File: config.mk
export PLATFORM = ihp-sg13g2
export DESIGN_NAME = axi_lite_reg_slave
export DESIGN_NICKNAME = d
export VERILOG_FILES = /design/src/rtl/axi_lite_reg_slave.sv
export SDC_FILE = /design/constraint.sdc
export NUM_CORES = 1
export LEC_CHECK = 0
export BUFFER_PORTS_ARGS = -buffer_cell sg13g2_buf_1
export CAP_MARGIN = 0
export CORE_AREA = 30 30 222 225
export CTS_CLUSTER_SIZE = 4
export DETAILED_ROUTE_END_ITERATION = 6
export DIE_AREA = 0 0 252 255
export MAX_ROUTING_LAYER = Metal4
export PLACE_DENSITY_LB_ADDON = 0.12
export REMOVE_ABC_BUFFERS = 1
export SLEW_MARGIN = 20
export SYNTH_ARGS = -nofsm -noshare
export SYNTH_HDL_FRONTEND = slang
export SYNTH_SLANG_ARGS = --single-unit
File: constraint.sdc
create_clock -name aclk -period 1.8 [get_ports aclk]
set_clock_uncertainty 0.2 [all_clocks]
set_input_delay 0.18 -clock aclk [delete_from_list [all_inputs] [get_ports aclk]]
set_output_delay 0.18 -clock aclk [all_outputs]
set_load 0.02 [all_outputs]
File: src/rtl/axi_lite_reg_slave.sv
// rtl/axi_lite_reg_slave.sv - AXI4-Lite responder with a bank of 32-bit read/write registers
// Write and read channels run independent FSMs with one outstanding transaction each.
module axi_lite_reg_slave #(
  parameter int                    ADDR_WIDTH = 32,
  parameter int                    DATA_WIDTH = 32,
  parameter int                    NUM_REGS   = 4,
  parameter logic [ADDR_WIDTH-1:0] BASE_ADDR  = ADDR_WIDTH'(32'h10)
) (
  input  logic                         aclk,
  input  logic                         areset_n,
  input  logic [ADDR_WIDTH-1:0]        awaddr,
  input  logic                         awvalid,
  output logic                         awready,
  input  logic [DATA_WIDTH-1:0]        wdata,
  input  logic [DATA_WIDTH/8-1:0]      wstrb,
  input  logic                         wvalid,
  output logic                         wready,
  output logic [1:0]                   bresp,
  output logic                         bvalid,
  input  logic                         bready,
  input  logic [ADDR_WIDTH-1:0]        araddr,
  input  logic                         arvalid,
  output logic                         arready,
  output logic [DATA_WIDTH-1:0]        rdata,
  output logic [1:0]                   rresp,
  output logic                         rvalid,
  input  logic                         rready,
  output logic [NUM_REGS*DATA_WIDTH-1:0] reg_q
);

  localparam int                    STRB_W    = DATA_WIDTH / 8;
  localparam int                    IDX_W     = (NUM_REGS > 1) ? $clog2(NUM_REGS) : 1;
  localparam logic [ADDR_WIDTH-1:0] WIN_BYTES = ADDR_WIDTH'(4 * NUM_REGS);

  typedef enum logic {W_IDLE, W_RESP} wstate_t;
  typedef enum logic {R_IDLE, R_DATA} rstate_t;

  function automatic logic f_hit(input logic [ADDR_WIDTH-1:0] a);
    return (a >= BASE_ADDR) && ((a - BASE_ADDR) < WIN_BYTES);
  endfunction

  function automatic logic [IDX_W-1:0] f_idx(input logic [ADDR_WIDTH-1:0] a);
    return IDX_W'((a - BASE_ADDR) >> 2);
  endfunction

  logic [DATA_WIDTH-1:0] r_regs [NUM_REGS];

  wstate_t               r_wstate, w_wstate_nxt;
  logic                  r_awready, r_wready, r_aw_held, r_w_held;
  logic [ADDR_WIDTH-1:0] r_awaddr;
  logic [DATA_WIDTH-1:0] r_wdata;
  logic [STRB_W-1:0]     r_wstrb;
  logic                  r_bvalid;
  logic [1:0]            r_bresp;

  rstate_t               r_rstate, w_rstate_nxt;
  logic                  r_arready, r_rvalid;
  logic [DATA_WIDTH-1:0] r_rdata;
  logic [1:0]            r_rresp;

  logic                  w_aw_hs, w_w_hs, w_aw_have, w_w_have;
  logic                  w_commit, w_b_done, w_ar_hs, w_r_done;
  logic [ADDR_WIDTH-1:0] w_wr_addr;
  logic [DATA_WIDTH-1:0] w_wr_data;
  logic [STRB_W-1:0]     w_wr_strb;
  logic                  w_wr_hit;
  logic [IDX_W-1:0]      w_wr_idx;

  assign w_aw_hs   = awvalid && r_awready;
  assign w_w_hs    = wvalid && r_wready;
  assign w_aw_have = w_aw_hs || r_aw_held;
  assign w_w_have  = w_w_hs || r_w_held;
  assign w_ar_hs   = arvalid && r_arready;

  // Whichever half arrives on the commit edge is taken straight from the bus.
  assign w_wr_addr = r_aw_held ? r_awaddr : awaddr;
  assign w_wr_data = r_w_held ? r_wdata : wdata;
  assign w_wr_strb = r_w_held ? r_wstrb : wstrb;
  assign w_wr_hit  = f_hit(w_wr_addr);
  assign w_wr_idx  = f_idx(w_wr_addr);

  always_comb begin
    w_wstate_nxt = r_wstate;
    w_commit     = 1'b0;
    w_b_done     = 1'b0;
    case (r_wstate)
      W_IDLE: if (w_aw_have && w_w_have) begin
        w_commit     = 1'b1;
        w_wstate_nxt = W_RESP;
      end
      W_RESP: if (bready) begin
        w_b_done     = 1'b1;
        w_wstate_nxt = W_IDLE;
      end
      default: w_wstate_nxt = W_IDLE;
    endcase
  end

  always_ff @(posedge aclk or negedge areset_n) begin
    if (!areset_n) begin
      r_wstate  <= W_IDLE;
      r_awready <= 1'b0;
      r_wready  <= 1'b0;
      r_aw_held <= 1'b0;
      r_w_held  <= 1'b0;
      r_awaddr  <= '0;
      r_wdata   <= '0;
      r_wstrb   <= '0;
      r_bvalid  <= 1'b0;
      r_bresp   <= 2'b00;
      for (int i = 0; i < NUM_REGS; i++) r_regs[i] <= '0;
    end else begin
      r_wstate <= w_wstate_nxt;
      if (r_wstate == W_IDLE) begin
        r_awready <= !w_aw_have;
        r_wready  <= !w_w_have;
        if (w_aw_hs) begin
          r_aw_held <= 1'b1;
          r_awaddr  <= awaddr;
        end
        if (w_w_hs) begin
          r_w_held <= 1'b1;
          r_wdata  <= wdata;
          r_wstrb  <= wstrb;
        end
        if (w_commit) begin
          r_aw_held <= 1'b0;
          r_w_held  <= 1'b0;
          r_bvalid  <= 1'b1;
          r_bresp   <= w_wr_hit ? 2'b00 : 2'b10;
          if (w_wr_hit) begin
            for (int k = 0; k < STRB_W; k++)
              if (w_wr_strb[k]) r_regs[w_wr_idx][8*k +: 8] <= w_wr_data[8*k +: 8];
          end
        end
      end else if (w_b_done) begin
        r_bvalid  <= 1'b0;
        r_awready <= 1'b1;
        r_wready  <= 1'b1;
      end
    end
  end

  always_comb begin
    w_rstate_nxt = r_rstate;
    w_r_done     = 1'b0;
    case (r_rstate)
      R_IDLE: if (w_ar_hs) w_rstate_nxt = R_DATA;
      R_DATA: if (rready) begin
        w_r_done     = 1'b1;
        w_rstate_nxt = R_IDLE;
      end
      default: w_rstate_nxt = R_IDLE;
    endcase
  end

  // Reads sample r_regs before any same-edge write lands, so they see the old value.
  always_ff @(posedge aclk or negedge areset_n) begin
    if (!areset_n) begin
      r_rstate  <= R_IDLE;
      r_arready <= 1'b0;
      r_rvalid  <= 1'b0;
      r_rdata   <= '0;
      r_rresp   <= 2'b00;
    end else begin
      r_rstate <= w_rstate_nxt;
      if (r_rstate == R_IDLE) begin
        r_arready <= !w_ar_hs;
        if (w_ar_hs) begin
          r_rvalid <= 1'b1;
          r_rresp  <= f_hit(araddr) ? 2'b00 : 2'b10;
          r_rdata  <= f_hit(araddr) ? r_regs[f_idx(araddr)] : '0;
        end
      end else if (w_r_done) begin
        r_rvalid  <= 1'b0;
        r_arready <= 1'b1;
      end
    end
  end

  assign awready = r_awready;
  assign wready  = r_wready;
  assign bvalid  = r_bvalid;
  assign bresp   = r_bresp;
  assign arready = r_arready;
  assign rvalid  = r_rvalid;
  assign rdata   = r_rdata;
  assign rresp   = r_rresp;

  for (genvar gi = 0; gi < NUM_REGS; gi++) begin : g_reg_q
    assign reg_q[DATA_WIDTH*gi +: DATA_WIDTH] = r_regs[gi];
  end

endmodule
==> results of run 1 <==
-- routing by layer --
layer   wire length [um]  vias to the layer above
Metal2             24500                     3562
Metal1                 -                     3895
Metal5                 0                        -
Metal3             21300                       74
Metal4               322                        0
-- where the power goes --
part | internal, uW | switching (uW) | total (uW)
sequential | 8270 | 310 | 8580
combinational | 1210 | 1040 | 2250
clock | 6470 | 2200 | 8670
total | 15900 | 3550 | 19500
-- area by class of cell --
class                           instances  area [sq um]  area share (%)
Clock buffer                           81          3650            13.5
Clock inverter                          2          12.7          0.0468
Inverter                               11          59.9           0.221
Multi-Input combinational cell        431          7310            26.9
Sequential cell                       237         11600            42.8
Tie cell                                2          14.5          0.0535
Timing Repair Buffer                  460          4480            16.5
-- tightest hold or removal path, stage by stage --
cell and delay, ns:
buf_1 0.05, nor4_1 0.03, nand2_1 0.04, nor4_2 0.04, buf_1 0.12, a21o_1 0.12
-- sequential cells by signal, indices dropped and copies added, names as in the netlist --
name	cells
arready	1
awready	1
bresp	1
bvalid	1
r_aw_held	1
r_awaddr	30
r_rstate	1
r_w_held	1
r_wdata	32
r_wstate	1
r_wstrb	4
rdata	32
reg_q	128
rresp	1
rvalid	1
wready	1
-- path summary, 6_finish.rpt --
path / endpoint / start / depth (start not counted) / slack (ns)
min in group asynchronous: r_awaddr[8] / areset_n / 2 / 0.34
setup / recovery: reg_q[71] / awaddr[14] / 10 / 0.08
max in group asynchronous: r_wdata[18] / areset_n / 5 / 0.55
setup reg to reg: reg_q[29] / r_aw_held / 8 / 0.12
hold reg to reg: rresp[1] / rresp[1] / 2 / 0.08
hold / removal: rdata[9] / araddr[28] / 6 / 0.03
-- cell usage after synthesis (6+ instances only) --
master / n
nor3_1: 8
nor4_2: 19
mux2_1: 229
nor4_1: 14
dfrbpq_1: 237
and2_1: 32
buf_2: 10
nand2_1: 23
buf_1: 26
o21ai_1: 6
mux4_1: 32
inv_1: 11
nor2_1: 10
buf_8: 13
a21o_1: 34
-- what timing repair did --
action,CTS,global route
endpoints found under the setup margin,0,128
hold endpoints to repair,204,0
setup buffers,0,4
resized for setup,0,2
hold buffers,71,0
-- kinds of logic (layout without fill, tap and decap cells) --
family                 Yosys count  count (layout)  synth area share, %
buffers and inverters           64             554                 3.74
AND/OR/NAND/NOR                123             123                 6.97
multiplexers                   261             261                 27.4
AO/OA/AOI/OAI                   47              47                 2.82
flip-flops                     237             237                 59.1
other                            1               2               0.0369
-- through the flow --
stage | area, sq um | util (%) | setup slack, ns | total power (uW) | std cells
after CTS | 27100 | 73.3 | 0.0112 | 19500 | 1220
after global placement | 22200 | 60.3 | -0.0124 | 10700 | 1066
after global routing | 27100 | 73.5 | 0.0169 | 20000 | 1224
after detailed placement | 22200 | 60.3 | -0.0603 | 10700 | 1066
final | 27100 | 73.5 | 0.0785 | 19500 | 1224
after floorplan | 19000 | - | -0.917 | 10100 | 681
==> flow_metrics.tcl, run 1 <==
set metrics [dict create \
    worst_setup_path_end_kind "flop" \
    numCtsBuffers 77 \
    antenna_left 0 \
    setup-tns-final_ns 0 \
    wirelength_um 46200 \
    drt-initial-drc-count 273 \
    synth_top_area_share_pct 59.1 \
    use_metal3_pct 15.4 \
    final.min_clock_period_ns 1.72 \
    grt_max_degree 17 \
    vias 7531 \
    ys.flop_type "dfrbpq_1" \
    cp_cell_sequence "dlygate4sd3_1, buf_1, or4_1, nor3_1, a22oi_1, buf_4, buf_8, nor4_2, buf_8, mux2_1" \
    gp_congestion 0.776 \
    critPathSlowestCell "dlygate4sd3_1" \
    clock_latency_ns 0.38 \
    fin_crit_sh_pct 95.6 \
    critPathKind "input port to flop" \
    h-tree-depth 4 \
    grt_pass1_wl_um 68000 \
    cellPowerDensity_nw_per_um2 719 \
    synth_cell_types 29 \
    core_sq_um 36900 \
    grt.total_usage_pct 12.9 \
    cts_tree "done" \
    crit_top_cell "buf_8" \
    die_x_um 252 \
    die_h_um 255 \
    cts_num_sinks 237 \
    postSynthCellCount 733 \
    first_pass_iters 6 \
    hp-class "input port to flop" \
    maxSlewHeadroom_pct 86.6 \
    p_leak_uw 0.884 \
    ios 276 \
    overflow 0 \
    start_util_pct 53.2 \
    drv_fanout 1 \
    violations "fanout limit" \
    seq_area_frac_synth_pct 59.1 \
    fmax_mhz 581 \
    synth_area_sq_um 19600 \
    worst_ep_required_time_ns 1.86 \
    yosys.area.top_type "dfrbpq_1" \
    cp_top_family "buffers and inverters" \
    antenna_found_initial 0 \
    drive_gt1_share_pct 12.1 \
    area_growth_pct 38.1 \
    cts.clk_slew.worst_paths_ns 0.02 \
    wl_per_cell_um 37.7 \
    drc 0 \
    final_common_cell "buf_1" \
    grt-busiest-layer "Metal2" \
    synth_area_leaders "dfrbpq_1, mux2_1, mux4_1" \
    io_buffer_count 269 \
    grt_pass1_vias 8360 \
    drv_slew 0 \
    die-area_sq_um 64300 \
    crit_buf_inv 5 \
    finalHoldViolCount 0 \
    cts-root-buf "buf_8" \
    synth_area_per_cell_sq_um 26.8 \
    worstMarginPinSlew_ns 0.336 \
    viasPerCell 6.15 \
    cts_max_path_buffers 3 \
    start_kind "input port" \
    num-nets-final 1327 \
    dp_hpwl_um 34500 \
    fillers 1408 \
    n_antenna_cell 0 \
    critical_path.max_stage_delay_ns 0.36 \
    grtUsagemetal2_pct 22.7 \
    grtUsagemetal4_pct 0 \
    cap_viol_max_count 0 \
    synth-seq-cells 237 \
    setup_violations 0 \
    rows 51 \
    status "finished with violations" \
    worstPathMaxFanout 8 \
    cp.arrival_ns 1.78 \
    mostFrequentLayoutCells "buf_1, dfrbpq_1, mux2_1, buf_16, dlygate4sd3_1" \
    n_tap_cell 0 \
    ir_drop_mv 8.09 \
    hold_slack_ns 0.0340 \
    ys_warn_count 1 \
    rsz0062_at_grt "no" \
]
(Power assumes the default switching activity.)
==> run 2, diff against run 1 <==
BUFFER_PORTS_ARGS = -buffer_cell sg13g2_buf_2   (was -buffer_cell sg13g2_buf_1)
CORE_AREA = 18 18 210 213   (was 30 30 222 225)
DIE_AREA = 0 0 228 231   (was 0 0 252 255)
==> run 2 against run 1 <==
Compared with the run above:
- total power about the same
- critical endpoint is now reg_q[101]
- the run still ends with fanout limit unresolved
- fmax is 2.4% lower
- critical path depth stayed put
- clock-buffer cell count unchanged
- combinational power about the same
- register-to-register slack worse by 0.04 ns
- global-route usage up 1.8 points
- via count shrank 0.69%
- hold slack gained 0.0029 ns
==> flow_metrics.tcl, run 2 (same netlist as run 1, synthesis figures left out) <==
set metrics [dict create \
    status "finished with violations" \
    violations "fanout limit" \
    reg2reg_slack_ns 0.08 \
    grt.total_usage_pct 14.8 \
    worstPathMaxFanout 8 \
    final.min_clock_period_ns 1.76 \
    r2r_cells 8 \
    grt_pass1_wl_um 64700 \
    critPathSlowestCell "dlygate4sd3_1" \
    cts_tree "done" \
    worst_setup_path_end_kind "flop" \
    overflow 0 \
    grt_pass1_vias 8280 \
    area_growth_pct 39.9 \
    h-tree-depth 4 \
    numCtsBuffers 77 \
    clock_power_share_pct 44.4 \
    drv_slew 0 \
    hp-class "input port to flop" \
    clock_latency_ns 0.38 \
    wirelength_um 43100 \
    start_util_pct 53.2 \
    ios 276 \
    power.switching_uw 3500 \
    die_x_um 228 \
    n_antenna_cell 0 \
    cts.clk_slew.worst_paths_ns 0.02 \
    combPwrFrac_pct 11.6 \
    dp_cells 1062 \
    worst_ep_required_time_ns 1.86 \
    vias 7479 \
    critPathKind "input port to flop" \
    cts_num_sinks 237 \
    antenna_left 0 \
    cap_viol_max_count 0 \
    setup_violations 0 \
    viasPerCell 6.14 \
    wl_per_cell_um 35.4 \
    drc 0 \
    drt-initial-drc-count 319 \
    n_tap_cell 0 \
    min_path_cells 3 \
    cp_cell_sequence "dlygate4sd3_1, buf_2, nor4_1, and4_1, a22oi_1, buf_4, buf_4, nor4_2, buf_8, mux2_1" \
    swShare_pct 18.0 \
    finalHoldViolCount 0 \
    io_buffer_count 269 \
    drive_gt1_share_pct 34.0 \
    rows 51 \
    mostFrequentLayoutCells "buf_2, dfrbpq_1, mux2_1, buf_16, buf_1" \
    fin_crit_sh_pct 98.0 \
    cts-root-buf "buf_8" \
    antenna_found_initial 0 \
    fmax_mhz 567 \
    grt_max_degree 17 \
    final_common_cell "buf_2" \
    start_kind "input port" \
    cts_max_path_buffers 3 \
    gp_congestion 0.731 \
    pwr-share-seq_pct 44.0 \
    cp.arrival_ns 1.82 \
    final_cells 1219 \
    die-area_sq_um 52700 \
    critical_path.max_stage_delay_ns 0.36 \
    fin_util_pct 74.5 \
    dp_hpwl_um 31000 \
    die_h_um 231 \
    drv_fanout 1 \
    first_pass_iters 4 \
    maxSlewHeadroom_pct 85.0 \
    p_leak_uw 0.888 \
    crit_top_cell "buf_4" \
    num-nets-final 1322 \
    worstMarginPinSlew_ns 0.375 \
    place_ws_ns -0.0455 \
    setup_slack_ns 0.0362 \
    ir_drop_mv 12.3 \
    p_int_uw 16000 \
    cellPowerDensity_nw_per_um2 709 \
    largest_reg_flops 128 \
    core_sq_um 36900 \
]
## run 2: power groups by stage
stage               Sequential (uW)  Clock [uW]  Combinational, uW
CTS                            8580        8690               2230
global placement               8600           0               2100
detailed placement             8610           0               2130
global route                   8640        8930               2450
floorplan                      8620           0               1520
finish                         8580        8640               2260
## run 2: final timing paths
kind	startpoint	end
max in group asynchronous	areset_n	r_wdata[20]
min	araddr[3]	rdata[3]
min in group asynchronous	areset_n	r_awaddr[13]
max reg2reg	r_aw_held	reg_q[101]
max	awaddr[26]	reg_q[101]
min reg2reg	rvalid	rvalid
## run 2: timing repair
| item | in CTS | in global routing |
|---|---|---|
| endpoints found under the setup margin | 0 | 128 |
| hold buffers | 71 | 0 |
| resized for setup | 0 | 4 |
| setup buffers | 0 | 3 |
| endpoints found under the hold margin | 203 | 0 |
## run 2: routing by layer
| layer | vias up | GRT usage (%) | wire length, um |
|---|---|---|---|
| Metal5 | - | - | 0 |
| Metal4 | 0 | 0 | 212 |
| Metal3 | 48 | 17.6 | 19900 |
| Metal2 | 3547 | 25.9 | 23000 |
| Metal1 | 3884 | - | - |
## run 2: through the flow
stage | power (uW) | setup TNS (ns) | cell area, sq um | hold slack [ns]
6_report | 19500 | 0 | 27500 | 0.0369
5_1_grt | 20000 | -0.00679 | 27500 | 0.0250
4_1_cts | 19500 | 0 | 27400 | 0.0164
3_5_place_dp | 10700 | -2.22 | 22600 | 0.0790
3_3_place_gp | 10700 | -0.620 | 22600 | 0.0774
2_1_floorplan | 10100 | -159.76 | 19000 | 0.0756
## run 2: worst max-delay path, delay by kind of cell
kind,cells,cell delay [ns]
muxes,1,0.17
and+or+nand+nor,3,0.58
buffers and inverters,5,0.81
AOI/OAI and AO/OA,1,0.09
## run 2: final cells by class
type / instances / area, sq um
Clock buffer: 81 / 3650
Clock inverter: 2 / 12.7
Fill cell: 1346 / 9430
Inverter: 11 / 59.9
Multi-Input combinational cell: 431 / 7310
Sequential cell: 237 / 11600
Tie cell: 2 / 14.5
Timing Repair Buffer: 455 / 4830
